`src/rtl/regf_arb_pkg.sv`:
```
// Shared types for the regf memory-port arbiter: owner ID, command record and default widths.
package regf_arb_pkg;

    localparam int unsigned RegfAw = 13;
    localparam int unsigned RegfDw = 32;

    typedef enum logic {
        OWN_A = 1'b0,
        OWN_B = 1'b1
    } regf_owner_e;

    typedef struct packed {
        logic [RegfAw-1:0] addr;
        logic              wena;
        logic [RegfDw-1:0] wdata;
        regf_owner_e       owner;
    } regf_cmd_t;

endpackage

```
`src/rtl/regf_mem_arb_if.sv`:
```
// Bundle of both requester ports and the shared regf port; directions named from the arbiter's view.
interface regf_mem_arb_if
    import regf_arb_pkg::*;
#(
    parameter int unsigned AW = RegfAw,
    parameter int unsigned DW = RegfDw
);

    logic          a_req_i;
    logic [AW-1:0] a_addr_i;
    logic          a_wena_i;
    logic [DW-1:0] a_wdata_i;
    logic          a_gnt_o;
    logic          a_rvalid_o;
    logic [DW-1:0] a_rdata_o;
    logic          a_err_o;

    logic          b_req_i;
    logic [AW-1:0] b_addr_i;
    logic          b_wena_i;
    logic [DW-1:0] b_wdata_i;
    logic          b_gnt_o;
    logic          b_rvalid_o;
    logic [DW-1:0] b_rdata_o;
    logic          b_err_o;

    logic          mem_ena_o;
    logic [AW-1:0] mem_addr_o;
    logic          mem_wena_o;
    logic [DW-1:0] mem_wdata_o;
    logic [DW-1:0] mem_rdata_i;
    logic          mem_err_i;

    // Arbiter side.
    modport slave (
        input  a_req_i, a_addr_i, a_wena_i, a_wdata_i,
        output a_gnt_o, a_rvalid_o, a_rdata_o, a_err_o,
        input  b_req_i, b_addr_i, b_wena_i, b_wdata_i,
        output b_gnt_o, b_rvalid_o, b_rdata_o, b_err_o,
        output mem_ena_o, mem_addr_o, mem_wena_o, mem_wdata_o,
        input  mem_rdata_i, mem_err_i
    );

    // Requesters plus regf side.
    modport master (
        output a_req_i, a_addr_i, a_wena_i, a_wdata_i,
        input  a_gnt_o, a_rvalid_o, a_rdata_o, a_err_o,
        output b_req_i, b_addr_i, b_wena_i, b_wdata_i,
        input  b_gnt_o, b_rvalid_o, b_rdata_o, b_err_o,
        input  mem_ena_o, mem_addr_o, mem_wena_o, mem_wdata_o,
        output mem_rdata_i, mem_err_i
    );

endinterface

```
`src/rtl/regf_rr_arb2.sv`:
```
// Two-way round-robin grant with a last-winner flop; A wins the first tie after reset.
module regf_rr_arb2
    import regf_arb_pkg::*;
(
    input  logic main_clk_i,
    input  logic main_rst_an_i,
    input  logic a_req_i,
    input  logic b_req_i,
    output logic a_gnt_o,
    output logic b_gnt_o
);

    regf_owner_e lw_q, lw_d;

    always_comb begin
        a_gnt_o = 1'b0;
        b_gnt_o = 1'b0;
        lw_d    = lw_q;
        if (a_req_i && b_req_i) begin
            // On a tie the port that did not win last time goes next.
            if (lw_q == OWN_B) begin
                a_gnt_o = 1'b1;
            end else begin
                b_gnt_o = 1'b1;
            end
        end else if (a_req_i) begin
            a_gnt_o = 1'b1;
        end else if (b_req_i) begin
            b_gnt_o = 1'b1;
        end
        if (a_gnt_o) begin
            lw_d = OWN_A;
        end else if (b_gnt_o) begin
            lw_d = OWN_B;
        end
    end

    always_ff @(posedge main_clk_i or negedge main_rst_an_i) begin
        if (!main_rst_an_i) begin
            lw_q <= OWN_B;
        end else begin
            lw_q <= lw_d;
        end
    end

endmodule

```
`src/rtl/regf_mem_arb.sv`:
```
// Shares one regf memory port between two requesters: grant, command stage, response stage, steering.
module regf_mem_arb
    import regf_arb_pkg::*;
#(
    parameter int unsigned AW = RegfAw,
    parameter int unsigned DW = RegfDw
) (
    input logic           main_clk_i,
    input logic           main_rst_an_i,
    regf_mem_arb_if.slave bus
);

    logic a_gnt, b_gnt;

    logic          cmd_vld_q, cmd_vld_d;
    logic [AW-1:0] cmd_addr_q, cmd_addr_d;
    logic          cmd_wena_q, cmd_wena_d;
    logic [DW-1:0] cmd_wdata_q, cmd_wdata_d;
    regf_owner_e   cmd_owner_q, cmd_owner_d;

    logic          rsp_vld_q, rsp_vld_d;
    logic [DW-1:0] rsp_rdata_q, rsp_rdata_d;
    logic          rsp_err_q, rsp_err_d;
    regf_owner_e   rsp_owner_q, rsp_owner_d;

    logic a_sel, b_sel;

    regf_rr_arb2 u_arb (
        .main_clk_i    (main_clk_i),
        .main_rst_an_i (main_rst_an_i),
        .a_req_i       (bus.a_req_i),
        .b_req_i       (bus.b_req_i),
        .a_gnt_o       (a_gnt),
        .b_gnt_o       (b_gnt)
    );

    always_comb begin
        cmd_vld_d   = a_gnt | b_gnt;
        cmd_addr_d  = bus.a_addr_i;
        cmd_wena_d  = bus.a_wena_i;
        cmd_wdata_d = bus.a_wdata_i;
        cmd_owner_d = OWN_A;
        if (b_gnt) begin
            cmd_addr_d  = bus.b_addr_i;
            cmd_wena_d  = bus.b_wena_i;
            cmd_wdata_d = bus.b_wdata_i;
            cmd_owner_d = OWN_B;
        end
    end

    // The regf decodes combinationally, so its response is captured in the access cycle.
    always_comb begin
        rsp_vld_d   = cmd_vld_q;
        rsp_owner_d = cmd_owner_q;
        rsp_rdata_d = (cmd_vld_q && !cmd_wena_q) ? bus.mem_rdata_i : '0;
        rsp_err_d   = cmd_vld_q & bus.mem_err_i;
    end

    always_ff @(posedge main_clk_i or negedge main_rst_an_i) begin
        if (!main_rst_an_i) begin
            cmd_vld_q   <= 1'b0;
            cmd_addr_q  <= '0;
            cmd_wena_q  <= 1'b0;
            cmd_wdata_q <= '0;
            cmd_owner_q <= OWN_A;
            rsp_vld_q   <= 1'b0;
            rsp_rdata_q <= '0;
            rsp_err_q   <= 1'b0;
            rsp_owner_q <= OWN_A;
        end else begin
            cmd_vld_q   <= cmd_vld_d;
            cmd_addr_q  <= cmd_addr_d;
            cmd_wena_q  <= cmd_wena_d;
            cmd_wdata_q <= cmd_wdata_d;
            cmd_owner_q <= cmd_owner_d;
            rsp_vld_q   <= rsp_vld_d;
            rsp_rdata_q <= rsp_rdata_d;
            rsp_err_q   <= rsp_err_d;
            rsp_owner_q <= rsp_owner_d;
        end
    end

    always_comb begin
        a_sel = rsp_vld_q && (rsp_owner_q == OWN_A);
        b_sel = rsp_vld_q && (rsp_owner_q == OWN_B);

        bus.a_gnt_o    = a_gnt;
        bus.b_gnt_o    = b_gnt;

        bus.mem_ena_o   = cmd_vld_q;
        bus.mem_addr_o  = cmd_vld_q ? cmd_addr_q : '0;
        bus.mem_wena_o  = cmd_vld_q & cmd_wena_q;
        bus.mem_wdata_o = cmd_vld_q ? cmd_wdata_q : '0;

        bus.a_rvalid_o = a_sel;
        bus.a_rdata_o  = a_sel ? rsp_rdata_q : '0;
        bus.a_err_o    = a_sel & rsp_err_q;
        bus.b_rvalid_o = b_sel;
        bus.b_rdata_o  = b_sel ? rsp_rdata_q : '0;
        bus.b_err_o    = b_sel & rsp_err_q;
    end

endmodule

```
`src/flat_wrapper.sv`:
```
// flat-port wrapper written by rule: the top's interface ports become plain ports
module regf_mem_arb_flat import regf_arb_pkg::*;
#(
    parameter int unsigned AW = RegfAw,
    parameter int unsigned DW = RegfDw
)
  (main_clk_i, main_rst_an_i, bus_a_req_i, bus_a_addr_i, bus_a_wena_i, bus_a_wdata_i, bus_a_gnt_o, bus_a_rvalid_o, bus_a_rdata_o, bus_a_err_o, bus_b_req_i, bus_b_addr_i, bus_b_wena_i, bus_b_wdata_i, bus_b_gnt_o, bus_b_rvalid_o, bus_b_rdata_o, bus_b_err_o, bus_mem_ena_o, bus_mem_addr_o, bus_mem_wena_o, bus_mem_wdata_o, bus_mem_rdata_i, bus_mem_err_i);
  regf_mem_arb_if #(.AW(AW), .DW(DW)) bus_i ();
  input logic main_clk_i;
  input logic main_rst_an_i;
  input wire logic [$bits(bus_i.a_req_i)-1:0] bus_a_req_i;
  input wire logic [$bits(bus_i.a_addr_i)-1:0] bus_a_addr_i;
  input wire logic [$bits(bus_i.a_wena_i)-1:0] bus_a_wena_i;
  input wire logic [$bits(bus_i.a_wdata_i)-1:0] bus_a_wdata_i;
  output wire logic [$bits(bus_i.a_gnt_o)-1:0] bus_a_gnt_o;
  output wire logic [$bits(bus_i.a_rvalid_o)-1:0] bus_a_rvalid_o;
  output wire logic [$bits(bus_i.a_rdata_o)-1:0] bus_a_rdata_o;
  output wire logic [$bits(bus_i.a_err_o)-1:0] bus_a_err_o;
  input wire logic [$bits(bus_i.b_req_i)-1:0] bus_b_req_i;
  input wire logic [$bits(bus_i.b_addr_i)-1:0] bus_b_addr_i;
  input wire logic [$bits(bus_i.b_wena_i)-1:0] bus_b_wena_i;
  input wire logic [$bits(bus_i.b_wdata_i)-1:0] bus_b_wdata_i;
  output wire logic [$bits(bus_i.b_gnt_o)-1:0] bus_b_gnt_o;
  output wire logic [$bits(bus_i.b_rvalid_o)-1:0] bus_b_rvalid_o;
  output wire logic [$bits(bus_i.b_rdata_o)-1:0] bus_b_rdata_o;
  output wire logic [$bits(bus_i.b_err_o)-1:0] bus_b_err_o;
  output wire logic [$bits(bus_i.mem_ena_o)-1:0] bus_mem_ena_o;
  output wire logic [$bits(bus_i.mem_addr_o)-1:0] bus_mem_addr_o;
  output wire logic [$bits(bus_i.mem_wena_o)-1:0] bus_mem_wena_o;
  output wire logic [$bits(bus_i.mem_wdata_o)-1:0] bus_mem_wdata_o;
  input wire logic [$bits(bus_i.mem_rdata_i)-1:0] bus_mem_rdata_i;
  input wire logic [$bits(bus_i.mem_err_i)-1:0] bus_mem_err_i;
  assign bus_i.a_req_i = bus_a_req_i;
  assign bus_i.a_addr_i = bus_a_addr_i;
  assign bus_i.a_wena_i = bus_a_wena_i;
  assign bus_i.a_wdata_i = bus_a_wdata_i;
  assign bus_a_gnt_o = bus_i.a_gnt_o;
  assign bus_a_rvalid_o = bus_i.a_rvalid_o;
  assign bus_a_rdata_o = bus_i.a_rdata_o;
  assign bus_a_err_o = bus_i.a_err_o;
  assign bus_i.b_req_i = bus_b_req_i;
  assign bus_i.b_addr_i = bus_b_addr_i;
  assign bus_i.b_wena_i = bus_b_wena_i;
  assign bus_i.b_wdata_i = bus_b_wdata_i;
  assign bus_b_gnt_o = bus_i.b_gnt_o;
  assign bus_b_rvalid_o = bus_i.b_rvalid_o;
  assign bus_b_rdata_o = bus_i.b_rdata_o;
  assign bus_b_err_o = bus_i.b_err_o;
  assign bus_mem_ena_o = bus_i.mem_ena_o;
  assign bus_mem_addr_o = bus_i.mem_addr_o;
  assign bus_mem_wena_o = bus_i.mem_wena_o;
  assign bus_mem_wdata_o = bus_i.mem_wdata_o;
  assign bus_i.mem_rdata_i = bus_mem_rdata_i;
  assign bus_i.mem_err_i = bus_mem_err_i;
  regf_mem_arb #(.AW(AW), .DW(DW)) u_core (.main_clk_i(main_clk_i), .main_rst_an_i(main_rst_an_i), .bus(bus_i));
endmodule
```
`config.mk`:
```
export PLATFORM = asap7
export DESIGN_NAME = regf_mem_arb_flat
export DESIGN_NICKNAME = d
export VERILOG_FILES = /design/src/rtl/regf_arb_pkg.sv /design/src/rtl/regf_mem_arb_if.sv /design/src/rtl/regf_rr_arb2.sv /design/src/rtl/regf_mem_arb.sv /design/src/flat_wrapper.sv
export SDC_FILE = /design/constraint.sdc
export NUM_CORES = 1
export LEC_CHECK = 0
export BUFFER_PORTS_ARGS = -buffer_cell BUFx4_ASAP7_75t_R
export CAP_MARGIN = 20
export CORE_MARGIN = 1
export CORE_UTILIZATION = 42
export CORNER = BC
export DETAILED_ROUTE_END_ITERATION = 12
export PLACE_DENSITY = 0.75
export SLEW_MARGIN = 20
export SYNTH_ARGS = -nofsm -noshare
export SYNTH_HDL_FRONTEND = slang
export SYNTH_SLANG_ARGS = --single-unit
```
`constraint.sdc`:
```
# times in ps, capacitances in fF
create_clock -name main_clk_i -period 130 [get_ports main_clk_i]
set_input_delay 26 -clock main_clk_i [delete_from_list [all_inputs] [get_ports main_clk_i]]
set_output_delay 26 -clock main_clk_i [all_outputs]
set_load 3 [all_outputs]
```
==> metrics, run 1 <==
status=finished with violations; failing checks=setup timing; DRT Pass-1 Iters=3; post-placement cell count=approximately 780; global-route wire length before repair=2980 µm; Max Cap Viol=0; global-route usage over all layers=0.123; Crit. Startpoint=u_core.rsp_owner_q; Final TNS setup=-9632 ps; Yosys warning count=1; Total Routed Length=2000 µm; core area=137 µm²; CP Capture Type=output port; final cell count without fillers=923; Via density=6.12; post-layout min period=208 ps; largest net degree at the start of global routing=34; DIE AREA=192 µm²; ant diodes=0; Post-synth top cells=112 x NOR2x1, 84 x DFFASRHQNx1, 46 x OA211x2; CP required=104 ps; Most used DFF post-synth=DFFASRHQNx1; sequential area share after synthesis=0.540; Max Clock Skew=2.58 ps; #FFs+latches synth=84; CTS H-tree depth=3; HPWL Detailed=roughly 1300 µm; Fillers=444; Max Freq=4.81 GHz; share of layout cells above drive strength 1=0.747; Max VDD drop=11.1 mV; Pwr Density=between 20000 and 25000 nW/µm²; syn_area_per_cell=0.158 µm²; clock sink total=84; Nets=961; Initial Util=0.431; Port Buffers=245; most common cell in the netlist=NOR2x1; worst slack, placed=-24.1 ps; Die Height=13.8 µm; Slew Limit Fails=0; worst-path fanout max=8; clock latency on the worst-skew pair=47 ps; CP Data Arrival Time=182 ps; root buf cell=BUFx4; floorplan row count=43; 1st-iter DRT viols=59; clock-pin transition on the worst setup and hold timing paths=roughly 20 ps; Synth area leaders=DFFASRHQNx1 54%, NOR2x1 17%, OA211x2 9.1%, AO21x2 6.9%, AND3x1 4.7%; chip width=13.8 µm; launch instance of the worst register-to-register path=u_core.bus.mem_ena_o; Slew HR=0.806; Worst Hold Launch=bus_mem_rdata_i[14]; critical path startpoint category=register; post-layout util=0.867; post-route clock period utilization=1.60; asr flop ratio synth=1.00; largest area contributor in the netlist=DFFASRHQNx1; Congestion Overflow GR=0; Ports=246; Mapped Area=58.9 µm²; Pleak=74.4 nW; Crit Path Class=reg -> out; Final Total Pwr=2.79 mW; RSZ-0062 raised after global routing=true; Unique masters post-synth=17; CTS tree=done; Routability Congestion=0.573; Finished Cell Area=119 µm²; Inserted Clock Buffers=9; WHS=~2.4 ps; Syn-to-layout area delta=101%; Post-DP Area=a little over 90 µm²; Synth Instances=374; worst min path class=in -> reg; vias in the first global route=5658; Avg WL per Cell=~2.2 µm; worst-margin pin slew=62.0 ps; Final Worst Setup Slack=-78.0 ps; Synth top area share=0.540; Final Hold Violating Endpoints=0; clk buf depth=2; final setup fails=199; Vias=5652; Post-DRT Antenna Nets=0; DRC viols=0
## placed cells by master, fill, tap and decap left out, drive strengths merged
master,count
BUF,415
NOR2,112
DFFASRHQN,84
TIEHI,84
OA211,46
AO21,46
AND3,32
INV,10
OAI21,2
NAND2,2
OR2,2
AND2,2
## state kept, by name (all words and copies together) (netlist names)
register,flops
u_core.bus.mem_ena_o,1
u_core.cmd_addr_q,13
u_core.cmd_owner_q,1
u_core.cmd_wdata_q,32
u_core.cmd_wena_q,1
u_core.rsp_err_q,1
u_core.rsp_owner_q,1
u_core.rsp_rdata_q,32
u_core.rsp_vld_q,1
u_core.u_arb.lw_q,1
## worst max-delay path: stages (launching register included)
cell and delay, ps:
DFFASRHQNx1 47, BUFx3 18, NAND2x2 16, BUFx6f 25
NOR2x2 10, BUFx6f 15
## power by group
part	internal (mW)	switching (mW)	leakage (nW)
sequential	0.843	0.102	9.58
combinational	0.745	0.508	63.5
clock	0.267	0.328	1.26
total	1.86	0.937	74.4
## routing by layer
layer | vias to the layer above | routed length [µm] | global-route usage
M6 | 0 | 0 | 0
M1 | 2083 | - | -
M2 | 2964 | 550 | 0.221
M3 | 472 | 1070 | 0.265
M7 | - | 0 | 0
M4 | 133 | 260 | 0.0672
M5 | 0 | 118 | 0.0505
## timing repair
action | in CTS | in global routing
endpoints found under the setup margin | 195 | 198
setup buffers | 18 | 13
gates resized for setup | 340 | 74
hold buffers | 83 | 1
pin swaps | 22 | 31
endpoints found under the hold margin | 98 | 1
cloned | 17 | 3
## worst paths after layout
kind	to	depth (start not counted)	slack, ps
min reg2reg	u_core.rsp_owner_q	1	32
max reg2reg	u_core.rsp_rdata_q[12]	6	-27
max in group asynchronous	u_core.cmd_wdata_q[27]	5	71
max	bus_a_rdata_o[19]	5	-78
min	u_core.rsp_rdata_q[14]	3	2
min in group asynchronous	u_core.u_arb.lw_q	4	11
## layout make-up
class	instances	area [µm²]	share of cell area
clock buffers	13	1.41	0.0119
flip-flops and latches	84	31.8	0.269
clock inverters	3	0.248	0.00209
inverters	7	0.510	0.00431
multi-input cells	244	30.0	0.253
tie cells	84	3.67	0.0310
well taps	86	2.51	0.0212
repair buffers	402	48.3	0.407
## logic make-up after synthesis
family	share of synthesized area
AOI/OAI and AO/OA	0.173
buffers and inverters	0.0628
DFF	0.540
other	0.000742
and+or+nand+nor	0.223
(Power assumes the default switching activity.)
==> run 2: changes to the inputs <==
- PLACE_DENSITY: 0.75 -> 0.78
==> run 2 against run 1 <==
Against the previous run: the flow still finishes with violations (setup timing); sequential cell count unchanged; worst setup slack worse by 3.7 ps; combinational power increased by 6%; hold slack got worse by 1.0 ps; largest cell class unchanged; largest power group unchanged.
==> metrics, run 2 (same netlist as run 1, synthesis figures left out) <==
status=finished with violations; failing checks=setup timing; switching power=0.984 mW; post-route clock period utilization=1.63; Reg2Reg Setup Slack=-63 ps; WHS=between 1 and 1.5 ps; CP Data Arrival Time=186 ps; floorplan row count=43; ant diodes=0; Comb power frac=0.459; most frequent cells in the layout=157 x BUFx6f, 147 x BUFx4, 111 x NOR2x2; crit-path cells=OR2x6 > BUFx10 > NOR2x2 > BUFx4; global-route usage over all layers=0.137; worst slack, placed=-33.9 ps; Reg2Reg Depth=9; root buf cell=BUFx4; CP Capture Type=output port; clock-pin transition on the worst setup and hold timing paths=just over 20 ps; M3 wire length=approximately 1200 µm; Max Freq=4.72 GHz; CTS H-tree depth=3; Total Routed Length=about 2300 µm; Port Buffers=245; Max Cap Viol=0; Final Worst Setup Slack=-81.7 ps; Slew HR=0.810; Crit Path Class=reg -> out; Syn-to-layout area delta=106%; Max VDD drop=12.3 mV; clock share of power=0.214; Pwr Density=23800 nW/µm²; slowest CP cell=DFFASRHQNx1; final setup fails=198; DRT Pass-1 Iters=4; clock sink total=84; largest net degree at the start of global routing=30; CP peak stage delay=53 ps; Avg WL per Cell=2.46 µm; worst min path class=in -> reg; Initial Util=0.431; Int Power=1.91 mW; core area=about 140 µm²; Pleak=77.3 nW; Min-Delay Endpoint=u_core.rsp_rdata_q[23]; final cell count without fillers=940; Worst Hold Launch=bus_mem_rdata_i[23]; clk buf depth=2; sequential share of power=0.327; 1st-iter DRT viols=73; Nets=979; Max Clock Skew=3.93 ps; HPWL Detailed=1310 µm; global-route wire length before repair=3270 µm; Via density=6.49; Inserted Clock Buffers=9; Ports=246; worst-margin pin slew=60.9 ps; WL M2=598 µm; Congestion Overflow GR=0; commonest non-fill, non-tap cell in the layout=BUFx6f; chip width=13.8 µm; Vias=6101; DR WL M4=336 µm; Crit Reg-Reg Endpoint=u_core.rsp_rdata_q[16]; critical path startpoint category=register; worst hold path stage count=3; CTS tree=done; CP required=104 ps; post-placement cell count=787; Post-DRT Antenna Nets=0; Sw Share=0.340; DIE AREA=between 150 and 200 µm²; post-layout min period=212 ps; clock latency on the worst-skew pair=48 ps; Slew Limit Fails=0; RSZ-0062 raised after global routing=true; DRC viols=0; launch instance of the worst register-to-register path=u_core.bus.mem_ena_o; Routability Congestion=0.562; Final Hold Violating Endpoints=0; vias in the first global route=6023; share of layout cells above drive strength 1=0.753; Die Height=approximately 14 µm; worst-path fanout max=7; largest registers=u_core.cmd_wdata_q: 32 flops, u_core.rsp_rdata_q: 32 flops, u_core.cmd_addr_q: 13 flops
run 2: changes by cell type in the layout (fill, tap and decap cells not counted), sizes merged:
cell / delta
BUF: +17
run 2: per-layer routing:
layer  up-vias  GRT usage  share of wire
M1        2118          -              -
M2        3203      0.234           0.26
M3         640      0.305           0.53
M4         140     0.0748           0.15
M5           0     0.0529          0.061
M6           0          0              0
M7           -          0              0
run 2: metrics by stage:
| stage | power [mW] | utilization | TNS [ps] | cell area [µm²] |
|---|---|---|---|---|
| finish | 2.90 | 0.888 | -11412 | 121 |
| global route | 2.96 | 0.888 | -12474 | 121 |
| CTS | 2.75 | 0.853 | -9062 | 117 |
| detailed placement | 1.81 | 0.688 | -2275 | 94.0 |
| global placement | 1.80 | 0.688 | -2156 | 94.0 |
| floorplan | 1.44 | - | -404 | 66.5 |
run 2: power by group through the flow:
stage | clock network (mW) | logic, mW | registers [mW]
after global placement | 0 | 0.863 | 0.937
after CTS | 0.603 | 1.21 | 0.940
after global routing | 0.648 | 1.36 | 0.951
final | 0.619 | 1.33 | 0.948
after detailed placement | 0 | 0.870 | 0.939
after floorplan | 0 | 0.512 | 0.932
run 2: critical path: cells and delay by family (launching register included):
kind	cells	cell delay [ps]
DFF	1	53
buffers and inverters	2	43
and+or+nand+nor	2	37
run 2: repair_timing:
item	CTS	global route
gates cloned	24	1
hold buffers	83	0
setup buffers	15	24
setup endpoints to repair	196	198
gates resized for setup	344	89
pin swaps	21	34
hold endpoints to repair	105	0
run 2: how the worst max path moves through the flow:
stage / slack, ps / depth (start not counted) / startpoint / endpoint
finish: -82 / 4 / u_core.rsp_owner_q / bus_b_rdata_o[6]
global route: -88 / 4 / u_core.rsp_owner_q / bus_b_rdata_o[6]
CTS: -77 / 4 / u_core.rsp_owner_q / bus_b_rdata_o[3]
detailed placement: -34 / 4 / u_core.rsp_owner_q / bus_b_err_o
global placement: -31 / 4 / u_core.rsp_owner_q / bus_b_err_o
floorplan: -9 / 4 / u_core.rsp_owner_q / bus_b_rdata_o[10]
run 2: area by class of cell:
| type | instances | area (µm²) |
|---|---|---|
| repair buffers | 420 | 51.2 |
| clock buffers | 12 | 1.40 |
| fillers | 404 | 15.3 |
| multi-input cells | 244 | 30.0 |
| inverters | 7 | 0.525 |
| clock inverters | 3 | 0.248 |
| tie cells | 84 | 3.67 |
| flip-flops and latches | 84 | 31.8 |
| well taps | 86 | 2.51 |
